**config.mk**
```make
export PLATFORM = asap7
export DESIGN_NAME = control_unit_flat
export DESIGN_NICKNAME = d
export VERILOG_FILES = /design/src/rtl/control_unit_if.sv /design/src/rtl/control_unit.sv /design/src/flat_wrapper.sv
export SDC_FILE = /design/constraint.sdc
export NUM_CORES = 1
export LEC_CHECK = 0
export ABC_AREA = 1
export BUFFER_PORTS_ARGS = -buffer_cell BUFx2_ASAP7_75t_R
export CAP_MARGIN = 40
export CORE_MARGIN = 0.5
export CORE_UTILIZATION = 45
export CORNER = TC
export DETAILED_ROUTE_END_ITERATION = 16
export PLACE_DENSITY = 0.77
export REMOVE_ABC_BUFFERS = 1
export SYNTH_ARGS = -nofsm -noshare
export SYNTH_HDL_FRONTEND = slang
export SYNTH_SLANG_ARGS = --single-unit
```
**constraint.sdc**
```tcl
# times in ps, capacitances in fF
create_clock -name clk -period 480 [get_ports clk]
set_input_delay 0 -clock clk [delete_from_list [all_inputs] [get_ports clk]]
set_output_delay 0 -clock clk [all_outputs]
set_load 1 [all_outputs]
```
**src/rtl/control_unit_if.sv**
```systemverilog
// Control bundle between the multicycle control FSM (master) and the datapath (slave).
// Carries the decoded instruction fields, the Zero flag and the datapath controls.
interface control_unit_if #(
  parameter int STATE_WIDTH = 4
);
  logic [5:0]             Op;
  logic [5:0]             Funct;
  logic                   Zero;
  logic                   PC_En;
  logic                   I_or_D;
  logic                   Mem_Write;
  logic                   IR_Write;
  logic [1:0]             Reg_Dst;
  logic [1:0]             Mem_to_Reg;
  logic                   Reg_Write;
  logic                   ALU_Src_A;
  logic [1:0]             ALU_Src_B;
  logic [2:0]             ALU_Control;
  logic [1:0]             PC_Src;
  logic [STATE_WIDTH-1:0] State;

  modport master (
    input  Op, Funct, Zero,
    output PC_En, I_or_D, Mem_Write, IR_Write, Reg_Dst, Mem_to_Reg, Reg_Write,
           ALU_Src_A, ALU_Src_B, ALU_Control, PC_Src, State
  );

  modport slave (
    output Op, Funct, Zero,
    input  PC_En, I_or_D, Mem_Write, IR_Write, Reg_Dst, Mem_to_Reg, Reg_Write,
           ALU_Src_A, ALU_Src_B, ALU_Control, PC_Src, State
  );
endinterface

```
**src/rtl/control_unit.sv**
```systemverilog
// Multicycle MIPS-style control FSM: Moore decode of the state register, except the
// branch PC enable (follows Zero combinationally) and the jal link write in DECODE.
module control_unit #(
  parameter int STATE_WIDTH = 4
) (
  input  logic          clk,
  input  logic          reset,
  control_unit_if.master bus
);

  localparam logic [3:0] S_FETCH    = 4'd0;
  localparam logic [3:0] S_DECODE   = 4'd1;
  localparam logic [3:0] S_MEMADR   = 4'd2;
  localparam logic [3:0] S_MEMRD    = 4'd3;
  localparam logic [3:0] S_MEMWB    = 4'd4;
  localparam logic [3:0] S_MEMWR    = 4'd5;
  localparam logic [3:0] S_RTYPE_EX = 4'd6;
  localparam logic [3:0] S_ALU_WB   = 4'd7;
  localparam logic [3:0] S_BRANCH   = 4'd8;
  localparam logic [3:0] S_ADDI_EX  = 4'd9;
  localparam logic [3:0] S_ADDI_WB  = 4'd10;
  localparam logic [3:0] S_JUMP     = 4'd11;
  localparam logic [3:0] S_JR       = 4'd12;

  localparam logic [5:0] OP_RTYPE = 6'b000000;
  localparam logic [5:0] OP_J     = 6'b000010;
  localparam logic [5:0] OP_JAL   = 6'b000011;
  localparam logic [5:0] OP_BEQ   = 6'b000100;
  localparam logic [5:0] OP_BNE   = 6'b000101;
  localparam logic [5:0] OP_ADDI  = 6'b001000;
  localparam logic [5:0] OP_LW    = 6'b100011;
  localparam logic [5:0] OP_SW    = 6'b101011;

  localparam logic [5:0] F_JR  = 6'b001000;
  localparam logic [5:0] F_ADD = 6'b100000;
  localparam logic [5:0] F_SUB = 6'b100010;
  localparam logic [5:0] F_AND = 6'b100100;
  localparam logic [5:0] F_OR  = 6'b100101;
  localparam logic [5:0] F_SLT = 6'b101010;

  localparam logic [2:0] ALU_AND = 3'b000;
  localparam logic [2:0] ALU_OR  = 3'b001;
  localparam logic [2:0] ALU_ADD = 3'b010;
  localparam logic [2:0] ALU_SUB = 3'b110;
  localparam logic [2:0] ALU_SLT = 3'b111;

  function automatic logic f_funct_known(input logic [5:0] funct);
    logic known;
    case (funct)
      F_ADD, F_SUB, F_AND, F_OR, F_SLT: known = 1'b1;
      default:                          known = 1'b0;
    endcase
    return known;
  endfunction

  function automatic logic [2:0] f_alu_ctrl(input logic [5:0] funct);
    logic [2:0] code;
    case (funct)
      F_ADD:   code = ALU_ADD;
      F_SUB:   code = ALU_SUB;
      F_AND:   code = ALU_AND;
      F_OR:    code = ALU_OR;
      F_SLT:   code = ALU_SLT;
      default: code = 3'b000;
    endcase
    return code;
  endfunction

  logic [3:0] r_state;
  logic [3:0] w_next;
  logic       w_pc_en;
  logic       w_iord;
  logic       w_mem_write;
  logic       w_ir_write;
  logic [1:0] w_reg_dst;
  logic [1:0] w_mem_to_reg;
  logic       w_reg_write;
  logic       w_src_a;
  logic [1:0] w_src_b;
  logic [2:0] w_alu_ctrl;
  logic [1:0] w_pc_src;

  always_ff @(posedge clk or negedge reset) begin
    if (!reset) begin
      r_state <= S_FETCH;
    end else begin
      r_state <= w_next;
    end
  end

  always_comb begin
    w_next       = S_FETCH;
    w_pc_en      = 1'b0;
    w_iord       = 1'b0;
    w_mem_write  = 1'b0;
    w_ir_write   = 1'b0;
    w_reg_dst    = 2'b00;
    w_mem_to_reg = 2'b00;
    w_reg_write  = 1'b0;
    w_src_a      = 1'b0;
    w_src_b      = 2'b00;
    w_alu_ctrl   = 3'b000;
    w_pc_src     = 2'b00;
    case (r_state)
      S_FETCH: begin
        w_src_b    = 2'b01;
        w_alu_ctrl = ALU_ADD;
        w_ir_write = 1'b1;
        w_pc_en    = 1'b1;
        w_next     = S_DECODE;
      end
      S_DECODE: begin
        w_src_b    = 2'b11;
        w_alu_ctrl = ALU_ADD;
        // jal links here: ALU_Out still holds PC+4 from FETCH
        if (bus.Op == OP_JAL) begin
          w_reg_dst   = 2'b10;
          w_reg_write = 1'b1;
        end else begin
          w_reg_write = 1'b0;
        end
        case (bus.Op)
          OP_LW, OP_SW:   w_next = S_MEMADR;
          OP_RTYPE:       w_next = (bus.Funct == F_JR) ? S_JR : S_RTYPE_EX;
          OP_BEQ, OP_BNE: w_next = S_BRANCH;
          OP_ADDI:        w_next = S_ADDI_EX;
          OP_J, OP_JAL:   w_next = S_JUMP;
          default:        w_next = S_FETCH;
        endcase
      end
      S_MEMADR: begin
        w_src_a    = 1'b1;
        w_src_b    = 2'b10;
        w_alu_ctrl = ALU_ADD;
        if (bus.Op == OP_LW) begin
          w_next = S_MEMRD;
        end else if (bus.Op == OP_SW) begin
          w_next = S_MEMWR;
        end else begin
          w_next = S_FETCH;
        end
      end
      S_MEMRD: begin
        w_iord = 1'b1;
        w_next = S_MEMWB;
      end
      S_MEMWB: begin
        w_mem_to_reg = 2'b01;
        w_reg_write  = 1'b1;
      end
      S_MEMWR: begin
        w_iord      = 1'b1;
        w_mem_write = 1'b1;
      end
      S_RTYPE_EX: begin
        w_src_a    = 1'b1;
        w_alu_ctrl = f_alu_ctrl(bus.Funct);
        w_next     = f_funct_known(bus.Funct) ? S_ALU_WB : S_FETCH;
      end
      S_ALU_WB: begin
        w_reg_dst   = 2'b01;
        w_reg_write = 1'b1;
      end
      S_BRANCH: begin
        w_src_a    = 1'b1;
        w_alu_ctrl = ALU_SUB;
        w_pc_src   = 2'b01;
        if (bus.Op == OP_BEQ) begin
          w_pc_en = bus.Zero;
        end else if (bus.Op == OP_BNE) begin
          w_pc_en = ~bus.Zero;
        end else begin
          w_pc_en = 1'b0;
        end
      end
      S_ADDI_EX: begin
        w_src_a    = 1'b1;
        w_src_b    = 2'b10;
        w_alu_ctrl = ALU_ADD;
        w_next     = S_ADDI_WB;
      end
      S_ADDI_WB: begin
        w_reg_write = 1'b1;
      end
      S_JUMP: begin
        w_pc_src = 2'b10;
        w_pc_en  = 1'b1;
      end
      S_JR: begin
        w_src_a    = 1'b1;
        w_alu_ctrl = ALU_ADD;
        w_pc_en    = 1'b1;
      end
      default: begin
        w_next = S_FETCH;
      end
    endcase
  end

  // Write enables are gated by reset so an abort takes effect without waiting for a clock
  assign bus.PC_En       = w_pc_en & reset;
  assign bus.IR_Write    = w_ir_write & reset;
  assign bus.Mem_Write   = w_mem_write & reset;
  assign bus.Reg_Write   = w_reg_write & reset;
  assign bus.I_or_D      = w_iord;
  assign bus.Reg_Dst     = w_reg_dst;
  assign bus.Mem_to_Reg  = w_mem_to_reg;
  assign bus.ALU_Src_A   = w_src_a;
  assign bus.ALU_Src_B   = w_src_b;
  assign bus.ALU_Control = w_alu_ctrl;
  assign bus.PC_Src      = w_pc_src;
  assign bus.State       = STATE_WIDTH'(r_state);

endmodule

```
**src/flat_wrapper.sv**
```systemverilog
// flat-port wrapper written by rule: the top's interface ports become plain ports
module control_unit_flat 
#(
  parameter int STATE_WIDTH = 4
)
  (clk, reset, bus_Op, bus_Funct, bus_Zero, bus_PC_En, bus_I_or_D, bus_Mem_Write, bus_IR_Write, bus_Reg_Dst, bus_Mem_to_Reg, bus_Reg_Write, bus_ALU_Src_A, bus_ALU_Src_B, bus_ALU_Control, bus_PC_Src, bus_State);
  control_unit_if #(.STATE_WIDTH(STATE_WIDTH)) bus_i ();
  input  logic clk;
  input  logic reset;
  input wire logic [$bits(bus_i.Op)-1:0] bus_Op;
  input wire logic [$bits(bus_i.Funct)-1:0] bus_Funct;
  input wire logic [$bits(bus_i.Zero)-1:0] bus_Zero;
  output wire logic [$bits(bus_i.PC_En)-1:0] bus_PC_En;
  output wire logic [$bits(bus_i.I_or_D)-1:0] bus_I_or_D;
  output wire logic [$bits(bus_i.Mem_Write)-1:0] bus_Mem_Write;
  output wire logic [$bits(bus_i.IR_Write)-1:0] bus_IR_Write;
  output wire logic [$bits(bus_i.Reg_Dst)-1:0] bus_Reg_Dst;
  output wire logic [$bits(bus_i.Mem_to_Reg)-1:0] bus_Mem_to_Reg;
  output wire logic [$bits(bus_i.Reg_Write)-1:0] bus_Reg_Write;
  output wire logic [$bits(bus_i.ALU_Src_A)-1:0] bus_ALU_Src_A;
  output wire logic [$bits(bus_i.ALU_Src_B)-1:0] bus_ALU_Src_B;
  output wire logic [$bits(bus_i.ALU_Control)-1:0] bus_ALU_Control;
  output wire logic [$bits(bus_i.PC_Src)-1:0] bus_PC_Src;
  output wire logic [$bits(bus_i.State)-1:0] bus_State;
  assign bus_i.Op = bus_Op;
  assign bus_i.Funct = bus_Funct;
  assign bus_i.Zero = bus_Zero;
  assign bus_PC_En = bus_i.PC_En;
  assign bus_I_or_D = bus_i.I_or_D;
  assign bus_Mem_Write = bus_i.Mem_Write;
  assign bus_IR_Write = bus_i.IR_Write;
  assign bus_Reg_Dst = bus_i.Reg_Dst;
  assign bus_Mem_to_Reg = bus_i.Mem_to_Reg;
  assign bus_Reg_Write = bus_i.Reg_Write;
  assign bus_ALU_Src_A = bus_i.ALU_Src_A;
  assign bus_ALU_Src_B = bus_i.ALU_Src_B;
  assign bus_ALU_Control = bus_i.ALU_Control;
  assign bus_PC_Src = bus_i.PC_Src;
  assign bus_State = bus_i.State;
  control_unit #(.STATE_WIDTH(STATE_WIDTH)) u_core (.clk(clk), .reset(reset), .bus(bus_i));
endmodule
```
## Word-level counts from Yosys, hierarchy flattened

Cells that the tools add are included.

- Eq/ne operators: 25
- Multiplexer cells: 24
- Bitwise operators: 5
- Reductions and logical operators: 12

Operators by type and width:

| operator | number |
|---|---|
| $eq A6 B6 Y1 const B | 7 |
| $pmux W4 S6 | 1 |
| $eq A4 B4 Y1 const B | 5 |
| $pmux W4 S5 | 1 |
| $eq A4 B3 Y1 const B | 4 |
| $reduce_or A5 Y1 | 3 |
| $eq A6 B2 Y1 const B | 2 |
| $eq A6 B3 Y1 const B | 2 |
| $eq A6 B4 Y1 const B | 2 |
| $pmux W3 S4 | 1 |
| $mux W1 | 10 |
| $reduce_or A2 Y1 | 5 |
| $pmux W3 S3 | 1 |
| $eq A4 B2 Y1 const B | 2 |
| $mux W4 | 2 |
| $pmux W2 S2 | 2 |
| $logic_not A6 Y1 | 1 |
| $mux W3 | 2 |
| $pmux W2 S3 | 1 |
| $reduce_or A3 Y1 | 2 |
| $and A1 B1 Y1 | 4 |
| $eq A4 B1 Y1 const B | 1 |
| $logic_not A4 Y1 | 1 |
| $pmux W1 S2 | 2 |
| other kinds (2) | 2 |

- Output and inout bits: 21
- Flip-flop bits (word level): 4
- Input bits: 15
- Logic and storage cells: 67

## Longest topological paths before layout

Gate-level depths: netlist of run 1.

- Depth in word-level cells: 6
- Gate-level depth with buffers: 7
- Depth with buffers taken out: 6

## Least setup slack after synthesis of run 1

OpenSTA, ideal clock, no wires.

- Path type: register -> register
- Start: reg u_core.r_state[0], in the netlist u_core.bus.State[0]
- End: reg u_core.r_state[1], in the netlist u_core.bus.State[1]
- Cell stages (with the launch flop): 7
- Setup time: 27.3 ps
- Data required time: 452.7 ps
- Period minus slack after synthesis: 229.9 ps
- Buffers on the path: 0
- Setup slack: 250.1 ps
- Data arrival time: 202.5 ps
- Cell sequence: DFFASRHQNx1 > INVx4 > NOR2x2 > NAND2x2 > NOR3x1 > NOR2x1 > NAND3x1

- Cells in the longest elaborated chain, start to end: 2
- Elaborated cells on any way between the ends: 7
- Those cells by class: eq/ne: 5; mux: 1; reduce/logical: 1

RTL lines:

| element | RTL line | RTL |
|---|---|---|
| start: declaration | control_unit.sv:69 | `logic [3:0] r_state;` |
| start signal: assignment | control_unit.sv:87 | `r_state <= w_next;` |
| $eq A4 B4 Y1, or another cell as far along | control_unit.sv:104 | `case (r_state)` |
| $pmux W4 S6 (*) | control_unit.sv:104 |  |
| via u_core.w_next[1] | control_unit.sv:70 | `logic [3:0] w_next;` |

Mark *: on every way through the listed nets, which the timed path passes. The rest lies on a longest branch.

## Worst setup path in the final report of run 1

- Start: reg u_core.r_state[3], in the netlist u_core.bus.State[3]
- End: out bus_ALU_Control[1]

- Cells in the longest elaborated chain, start to end: 3
- Elaborated cells on any way between the ends: 9
- Those cells by class: eq/ne: 6; mux: 1; reduce/logical: 2

RTL lines:

| element | RTL line | RTL |
|---|---|---|
| $eq A4 B4 Y1, or another cell as far along | control_unit.sv:104 |  |
| $reduce_or A5 Y1 (no line) | - |  |
| $pmux W3 S3 (*) | control_unit.sv:104 |  |
| end: declaration | flat_wrapper.sv:22 | `output wire logic [$bits(bus_i.ALU_Control)-1:0] bus_ALU_Control;` |

Every way passes the cells marked *; elsewhere a longest branch is shown, timed or not.

==> run metrics, run 1 <==
Synth Flop Type DFFASRHQNx1; Logic pwr share about two thirds; DRC 0; Initial DRC Count 26; arrival time worst endpoint about 290 ps; cell total after placement 178; Die X around 6.0 µm; LEAKAGE between 10 and 15 nW; initial core utilization 47.25%; CP bufs+invs 2; CP cell instances AND2x2 -> NAND2x1 -> INVx1 -> OR4x1 -> BUFx2; Area Overhead vs Synth 34.37%; Commonest cells post-synth INVx1 (17), NAND2x1 (17), NOR2x1 (12); GP Congestion about 0.47; # port buffers 34; post-synth top area cell DFFASRHQNx1; Sw Share about 52%; max-slew violations 0; Internal between 0.00004 and 0.00005 W; worst skew pair latency roughly 34 ps; Avg WL per Cell approximately 1.3 µm; M4 WL about 14 µm; fin crit period ~290 ps; placed cell area approximately 15 µm²; Crit path max-delay family simple AND/OR/NAND/NOR gates; Longest Clk Path Bufs 2; final WL about 230 µm; ys async rst share 100.0%; Yosys top cell area share 13.44%; post-synthesis sequential area ratio between 10% and 20%; clock share of power between 10% and 20%; setup TNS 0 ps; CP startpoint kind flop; Max Fclk between 3000 and 4000 MHz; NetSw roughly 0.000045 W; worst min path class input port to async pin; first-pass GRT wire length 384 µm; distinct cell type count of the synthesized netlist 25; Syn Inst Count 108; # setup viols final 0; total of max-cap violations 0; yosys warns 1; Worst Tran Pin Value approximately 110 ps; Reg area roughly 1.5 µm²; Syn Area/Cell around 0.10 µm²; endpoint class of the critical path primary output; die area roughly 36 µm²; detailed placer's ending HPWL 206.2 µm; Max stage delay on crit path ~100 ps; part of the power in registers about a fifth; CTS tree built; clk root buf BUFx2; pre-CTS WS roughly 220 ps; wire length on M2 approximately 86 µm; status complete, no violations; reg2reg setup slack approximately 230 ps; Period Utilization, post-route between 50% and 60%; Fillers around 140; H-tree levels 1; Tot GR Track Use 8.516%; critical path class flop to primary output; final setup margin approximately 190 ps; Largest register FFs 4; DR WL M3 roughly 130 µm; footprint of the multi-input gates roughly 8.3 µm²; Die Y around 6 µm; slowest CP cell DFFASRHQNx1; Ant. Diodes 0; post-route cell area 15.16 µm²; GRT Residual Overflow 0; vias between 1,000 and 1,500; worst vdd ir ~0.0024 V; share of layout cells above drive strength 1 between 30% and 40%; row count 18; vias in the first global route around 1,000; pwr dens just under 6000 nW/µm²; Reg clk slew, reported paths approximately 10 ps; largest net degree at the start of global routing 8; Core Area ~24 µm²; Crit Path Max Fanout 7; non-filler instance count after layout between 150 and 200; TritonCTS sink count 4; Post-DRT Antenna Nets 0; Power, Total 0.00008793 W; Rel. slew slack around 66%; RSZ-0062 raised after global routing false; First-pass DRT Iterations 2; ranking of synthesized cells by area DFFASRHQNx1 (13%), NAND2x1 (13%), NOR2x1 (9.3%); Final Hold Fails 0; critical path data required time 480 ps; final setup skew 1.249 ps; total CTS buffers 3; Synth Cell Area 11.29 µm²; drt via density ~5.4; FF+latch count, synth 4; IO Pins 36; nets 166
[layout make-up]
class                   count  share of cell area [%]
tie cells                   5                   1.442
multi-input cells          78                   54.52
flip-flops and latches      4                   10.00
repair buffers             38                   18.27
clock buffers               3                   1.442
well taps                  36                   6.923
inverters                  21                   7.404
[final timing paths]
check	to	start	depth (start not counted)
max in group asynchronous	u_core.bus.State[3]$_DFF_PN0_	reset	4
min reg2reg	u_core.bus.State[0]$_DFF_PN0_	u_core.bus.State[0]$_DFF_PN0_	2
min in group clk	u_core.bus.State[2]$_DFF_PN0_	bus_Op[3]	4
max	bus_ALU_Control[1]	u_core.bus.State[3]$_DFF_PN0_	5
min	u_core.bus.State[1]$_DFF_PN0_	reset	4
max reg2reg	u_core.bus.State[1]$_DFF_PN0_	u_core.bus.State[3]$_DFF_PN0_	6
[cells by family after synthesis]
group	count (synthesis)	share of synthesized area [%]
compound gates	13	12.66
xor+xnor	1	1.421
buf+inv	24	12.53
flops	4	13.44
other cells	2	0.7752
simple gates	64	59.17
[per-stage QoR]
step | utilization (%) | hold WS [ps]
5_1_grt | 63.49 | 12.97
2_1_floorplan | - | -21.16
3_3_place_gp | 61.36 | -2.315
6_report | 63.49 | 11.50
4_1_cts | 63.49 | 10.99
3_5_place_dp | 61.36 | -1.791
[layout by cell type (no fill, tap or decap), drive strengths merged]
cell type,count
AND3,6
NOR3,6
AND2,3
OR2,3
XOR2,1
TIEHI,4
NAND2,18
OR3,5
TIELO,1
BUF,41
OR4,1
AOI21,7
NAND3,5
INV,21
NOR2,15
OAI21,3
AO21,3
AND4,2
DFFASRHQN,4
[per-layer routing]
metal	share of wire, %	GRT usage [%]
M2	37	17.30
M4	6.0	1.816
M3	53	19.27
M7	0	0
M6	0	0
M5	3.4	2.618
[worst reg2reg max path, delay by kind of cell, from the launching register on]
kind                   cells  stage delay, ps
flip-flops                 1             101
buffers and inverters      1              18
AND/OR/NAND/NOR            5             114
[power groups by stage]
stage                     combinational [W]  clock (W)  sequential (W)
after floorplan                   0.0000412          0       0.0000176
after global placement            0.0000584          0       0.0000180
after detailed placement          0.0000589          0       0.0000182
after CTS                         0.0000596  0.0000103       0.0000181
after global routing              0.0000625  0.0000110       0.0000184
final                             0.0000594  0.0000104       0.0000181
[repair_timing]
| action | CTS | global route |
|---|---|---|
| setup buffers | 0 | 0 |
| hold endpoints to repair | 5 | 0 |
| gates resized for setup | 0 | 0 |
| hold buffers | 4 | 0 |
(Power assumes the default switching activity.)
==> inputs of run 2 (changes only) <==
- clock period: 480 -> 270 ps (I/O delays scaled with it)
==> run 2 against run 1 <==
  * Die area unchanged
  * Sequential cell count unchanged
  * Global-route usage decreased by 0.17 points
  * Clock power increased by 72%
  * Critical endpoint unchanged
  * Largest cell class unchanged
==> run metrics, run 2 (synthesized netlist as in run 1, its figures left out) <==
clock share of power approximately 11%; setup TNS 0 ps; Sw Share about 50%; Area Overhead vs Synth 39.02%; vias a little over 1,000; final setup skew 1.218 ps; WHS 12.78 ps; r2r startpoint u_core.bus.State[2]$_DFF_PN0_; DRC 0; total CTS buffers 3; FF-to-FF path depth 5; Crit Path Max Fanout 6; Core Area approximately 24 µm²; max-slew violations 0; critical path data required time 270 ps; CP cell instances BUFx6f -> INVx4 -> NOR2x1 -> NAND2x1 -> AOI21x1 -> OR4x1 -> BUFx2; Die X between 6 and 7 µm; IO Pins 36; pwr dens ~11,000 nW/µm²; Die Y between 6 and 7 µm; worst min path class input port to async pin; TritonCTS sink count 4; commonest non-fill, non-tap cells in the layout BUFx2 (41), INVx1 (17), NAND2x1 (17); Rel. slew slack 79.55%; worst vdd ir between 0.004 and 0.005 V; critical path class flop to primary output; Longest Clk Path Bufs 2; detailed placer's ending HPWL between 150 and 200 µm; final WL 226 µm; NetSw 0.00008191 W; slowest CP cell DFFASRHQNx1; Ant. Diodes 0; Largest register FFs 4; endpoint class of the critical path primary output; most common cell after layout, fill and taps aside BUFx2; Tot GR Track Use ~8.3%; Avg WL per Cell between 1 and 1.5 µm; Final Hold Fails 0; CTS tree built; GRT Residual Overflow 0; r2r endpoint u_core.bus.State[1]$_DFF_PN0_; part of the power in registers around 14%; first-pass GRT wire length 388 µm; CP startpoint kind flop; Worst Tran Pin Value about 65 ps; reg2reg setup slack roughly 45 ps; die area approximately 36 µm²; Initial DRC Count 10; Internal about 0.000084 W; fin crit period around 260 ps; final setup margin roughly 10 ps; Max Fclk just under 4000 MHz; LEAKAGE 13.79 nW; total of max-cap violations 0; worst skew pair latency between 30 and 40 ps; Period Utilization, post-route about 96%; Logic pwr share 75.8%; post-cts resize count 0; Crit path max-delay family simple AND/OR/NAND/NOR gates; initial core utilization a little under half; final core occ 65.69%; Post-DRT Antenna Nets 0; GP Congestion 0.4742; pre-CTS WS ~26 ps; vias in the first global route ~1,000; status complete, no violations; # setup viols final 0; share of layout cells above drive strength 1 roughly 39%; post-route cell area about 16 µm²; placed cell area 14.74 µm²; # port buffers 34; clk root buf BUFx2; row count 18; Max stage delay on crit path 59 ps; drt via density around 5.3; RSZ-0062 raised after global routing false; nets 170; arrival time worst endpoint about 260 ps; H-tree levels 1; largest net degree at the start of global routing 7; Reg clk slew, reported paths ~9.3 ps; CP bufs+invs 3; First-pass DRT Iterations 4
[run 2: cell count changes in the layout (fill, tap and decap cells not counted)]
cell    previous run  this run
BUFx3              0         1
BUFx6f             0         3
[run 2: worst max-delay path by stage]
| stage | from | endpoint | slack [ps] | cells past startpoint |
|---|---|---|---|---|
| floorplan | u_core.bus.State[3]$_DFF_PN0_ | u_core.bus.State[1]$_DFF_PN0_ | 25 | 6 |
| global placement | u_core.bus.State[0]$_DFF_PN0_ | u_core.bus.State[1]$_DFF_PN0_ | 29 | 6 |
| detailed placement | u_core.bus.State[0]$_DFF_PN0_ | u_core.bus.State[1]$_DFF_PN0_ | 26 | 6 |
| CTS | u_core.bus.State[3]$_DFF_PN0_ | bus_ALU_Control[1] | 6 | 6 |
| global route | u_core.bus.State[2]$_DFF_PN0_ | bus_ALU_Control[1] | 3 | 5 |
| finish | u_core.bus.State[1]$_DFF_PN0_ | bus_ALU_Control[1] | 10 | 7 |
[run 2: timing repair]
action                                 in CTS  in global routing
hold buffers                                4                  0
cloned                                      0                  0
setup buffers                               2                  1
pin swaps                                   0                  0
setup endpoints to repair                   2                  2
endpoints found under the hold margin       5                  0
[run 2: area by class of cell]
cell class | instances | area, µm²
multi-input cells | 78 | 8.267
flip-flops and latches | 4 | 1.516
inverters | 21 | 1.123
repair buffers | 42 | 3.295
well taps | 36 | 1.050
clock buffers | 3 | 0.2187
fillers | 144 | 8.194
tie cells | 5 | 0.2187
[run 2: worst reg2reg max path, stage by stage, from the launching register on]
cell and delay (ps):
DFFASRHQNx1 82, NOR2x2 27, NAND2x2 20, NOR3x1 28, NOR2x1 26, NAND3x1 21
[run 2: per-layer routing]
layer / track usage [%] / up-vias / routed length [µm]
M5: 3.117 / 0 / 10
M3: 19.36 / 56 / 124
M2: 16.76 / 507 / 71
M4: 0.8475 / 20 / 19
M1: - / 424 / -
M6: 0 / 0 / 0
M7: 0 / - / 0
[run 2: power by group through the flow]
stage               Combinational, W  Clock [W]  Sequential (W)
global route                0.000132  0.0000184       0.0000227
finish                      0.000126  0.0000179       0.0000224
floorplan                  0.0000733          0       0.0000313
detailed placement          0.000106          0       0.0000311
CTS                         0.000123  0.0000177       0.0000237
global placement            0.000106          0       0.0000309
[run 2: stage by stage]
step / cells / power, W
floorplan: 108 / 0.0001045
global placement: 179 / 0.0001365
detailed placement: 179 / 0.0001375
CTS: 188 / 0.0001642
global route: 189 / 0.0001727
finish: 189 / 0.0001662
==> inputs of run 3 (changes only) <==
- PLACE_DENSITY: 0.77 -> 0.75
==> run 3 against run 2 <==
  * First-iteration DRC count up 40%
  * Sequential power is 6% higher
  * Clock skew is 0.14 ps higher
  * Cell area increased by 3.0%
  * Highest routed layer unchanged
==> run metrics, run 3 (synthesized netlist as in run 1, its figures left out) <==
reg2reg setup slack between 30 and 40 ps; GRT Residual Overflow 0; row count 18; IO Pins 36; Ant. Diodes 0; vias around 1,000; CTS tree built; max-slew violations 0; Internal a little under 0.00009 W; WHS approximately 11 ps; Tot GR Track Use around 8.6%; final WL ~230 µm; slowest CP cell DFFASRHQNx1; drt via density approximately 5.2; H-tree levels 1; final setup skew roughly 1.4 ps; cell total after placement approximately 180; total CTS buffers 3; # setup viols final 0; Largest register FFs 4; TritonCTS sink count 4; initial core utilization roughly 47%; Area Overhead vs Synth 43.15%; Fillers 149; Post-DRT Antenna Nets 0; Worst Tran Pin Value ~66 ps; detailed placer's ending HPWL 200.7 µm; CP cell instances AND2x2 -> NAND2x1 -> INVx1 -> OR4x1 -> BUFx2; Die Y 6.007 µm; GP Congestion roughly 0.48; LEAKAGE 14.19 nW; arrival time worst endpoint around 260 ps; DRC 0; worst vdd ir between 0.003 and 0.004 V; clk root buf BUFx2; Final Hold Fails 0; Crit Path Max Fanout 4; CP startpoint kind flop; First-pass DRT Iterations 2; Logic pwr share about three quarters; fin crit period ~260 ps; most common cell after layout, fill and taps aside BUFx2; Period Utilization, post-route between 90% and 100%; Longest Clk Path Bufs 2; endpoint class of the critical path primary output; total of max-cap violations 0; part of the power in registers between 10% and 20%; worst skew pair latency about 35 ps; clock share of power between 10% and 20%; first-pass GRT wire length 388 µm; largest net degree at the start of global routing 7; Initial DRC Count 14; die area approximately 36 µm²; # port buffers 34; commonest non-fill, non-tap cells in the layout BUFx2 (41), INVx1 (17), NAND2x1 (17); worst min path class input port to async pin; Max stage delay on crit path slightly above 80 ps; NetSw just over 0.00008 W; non-filler instance count after layout 192; Sw Share 48.72%; status complete, no violations; pwr dens about 11,000 nW/µm²; Die X 6.007 µm; Avg WL per Cell approximately 1.2 µm; Max Fclk 3824 MHz; critical path data required time 270 ps; Reg clk slew, reported paths between 9 and 10 ps; critical path class flop to primary output; Rel. slew slack just under 80%; nets roughly 170; Core Area between 20 and 25 µm²; vias in the first global route about 1,000; share of layout cells above drive strength 1 41.67%
## run 3: changes by cell type in the layout (fill, tap and decap cells not counted), sizes merged
cell,delta
BUF,+3
## run 3: final cells by class
| cell class | instances | area, µm² | share of cell area (%) |
|---|---|---|---|
| tie cells | 5 | 0.2187 | 1.354 |
| multi-input cells | 78 | 8.529 | 52.80 |
| clock buffers | 3 | 0.2187 | 1.354 |
| flip-flops and latches | 4 | 1.516 | 9.386 |
| inverters | 21 | 1.123 | 6.949 |
| repair buffers | 45 | 3.499 | 21.66 |
| well taps | 36 | 1.050 | 6.498 |
## run 3: what timing repair did
item | in CTS | in global routing
setup buffers | 3 | 3
gates resized for setup | 0 | 2
endpoints found under the setup margin | 2 | 2
cloned | 0 | 0
hold buffers | 4 | 0
pin swaps | 0 | 4
endpoints found under the hold margin | 5 | 0
## run 3: worst paths after layout
check / end / depth (start not counted) / startpoint
min: u_core.bus.State[3]$_DFF_PN0_ / 4 / reset
min in group clk: u_core.bus.State[2]$_DFF_PN0_ / 4 / bus_Op[3]
max: bus_ALU_Control[1] / 5 / u_core.bus.State[3]$_DFF_PN0_
max reg2reg: u_core.bus.State[2]$_DFF_PN0_ / 7 / u_core.bus.State[3]$_DFF_PN0_
min reg2reg: u_core.bus.State[0]$_DFF_PN0_ / 3 / u_core.bus.State[0]$_DFF_PN0_
max in group asynchronous: u_core.bus.State[0]$_DFF_PN0_ / 4 / reset
## run 3: layer usage
layer / vias to the layer above / track usage, % / wire length (µm)
M1: 428 / - / -
M2: 500 / 15.33 / 71
M3: 53 / 20.09 / 130
M4: 18 / 2.542 / 20
M5: 0 / 3.741 / 9
M6: 0 / 0 / 0
M7: - / 0 / 0
## run 3: power by group through the flow
stage               clock network, W  logic (W)  registers, W
detailed placement                 0   0.000106     0.0000310
CTS                        0.0000186   0.000123     0.0000238
finish                     0.0000183   0.000128     0.0000238
global route               0.0000197   0.000134     0.0000242
global placement                   0   0.000106     0.0000307
floorplan                          0  0.0000733     0.0000313
## run 3: worst max-delay path, delay by kind of cell (launching register included)
kind	cells	cell delay [ps]
simple gates	3	109
buf+inv	2	34
flops	1	83
## run 3: stage by stage
| stage | total power [W] | setup WS, ps | util [%] | instance area [µm²] | setup TNS (ps) |
|---|---|---|---|---|---|
| after global placement | 0.0001364 | 29.60 | 61.72 | 14.74 | 0 |
| after detailed placement | 0.0001371 | 29.11 | 61.72 | 14.74 | 0 |
| after floorplan | 0.0001045 | 25.38 | - | 11.12 | 0 |
| after global routing | 0.0001783 | -0.2313 | 67.64 | 16.15 | -0.2313 |
| final | 0.0001700 | 8.488 | 67.64 | 16.15 | 0 |
| after CTS | 0.0001658 | 5.950 | 65.45 | 15.63 | 0 |
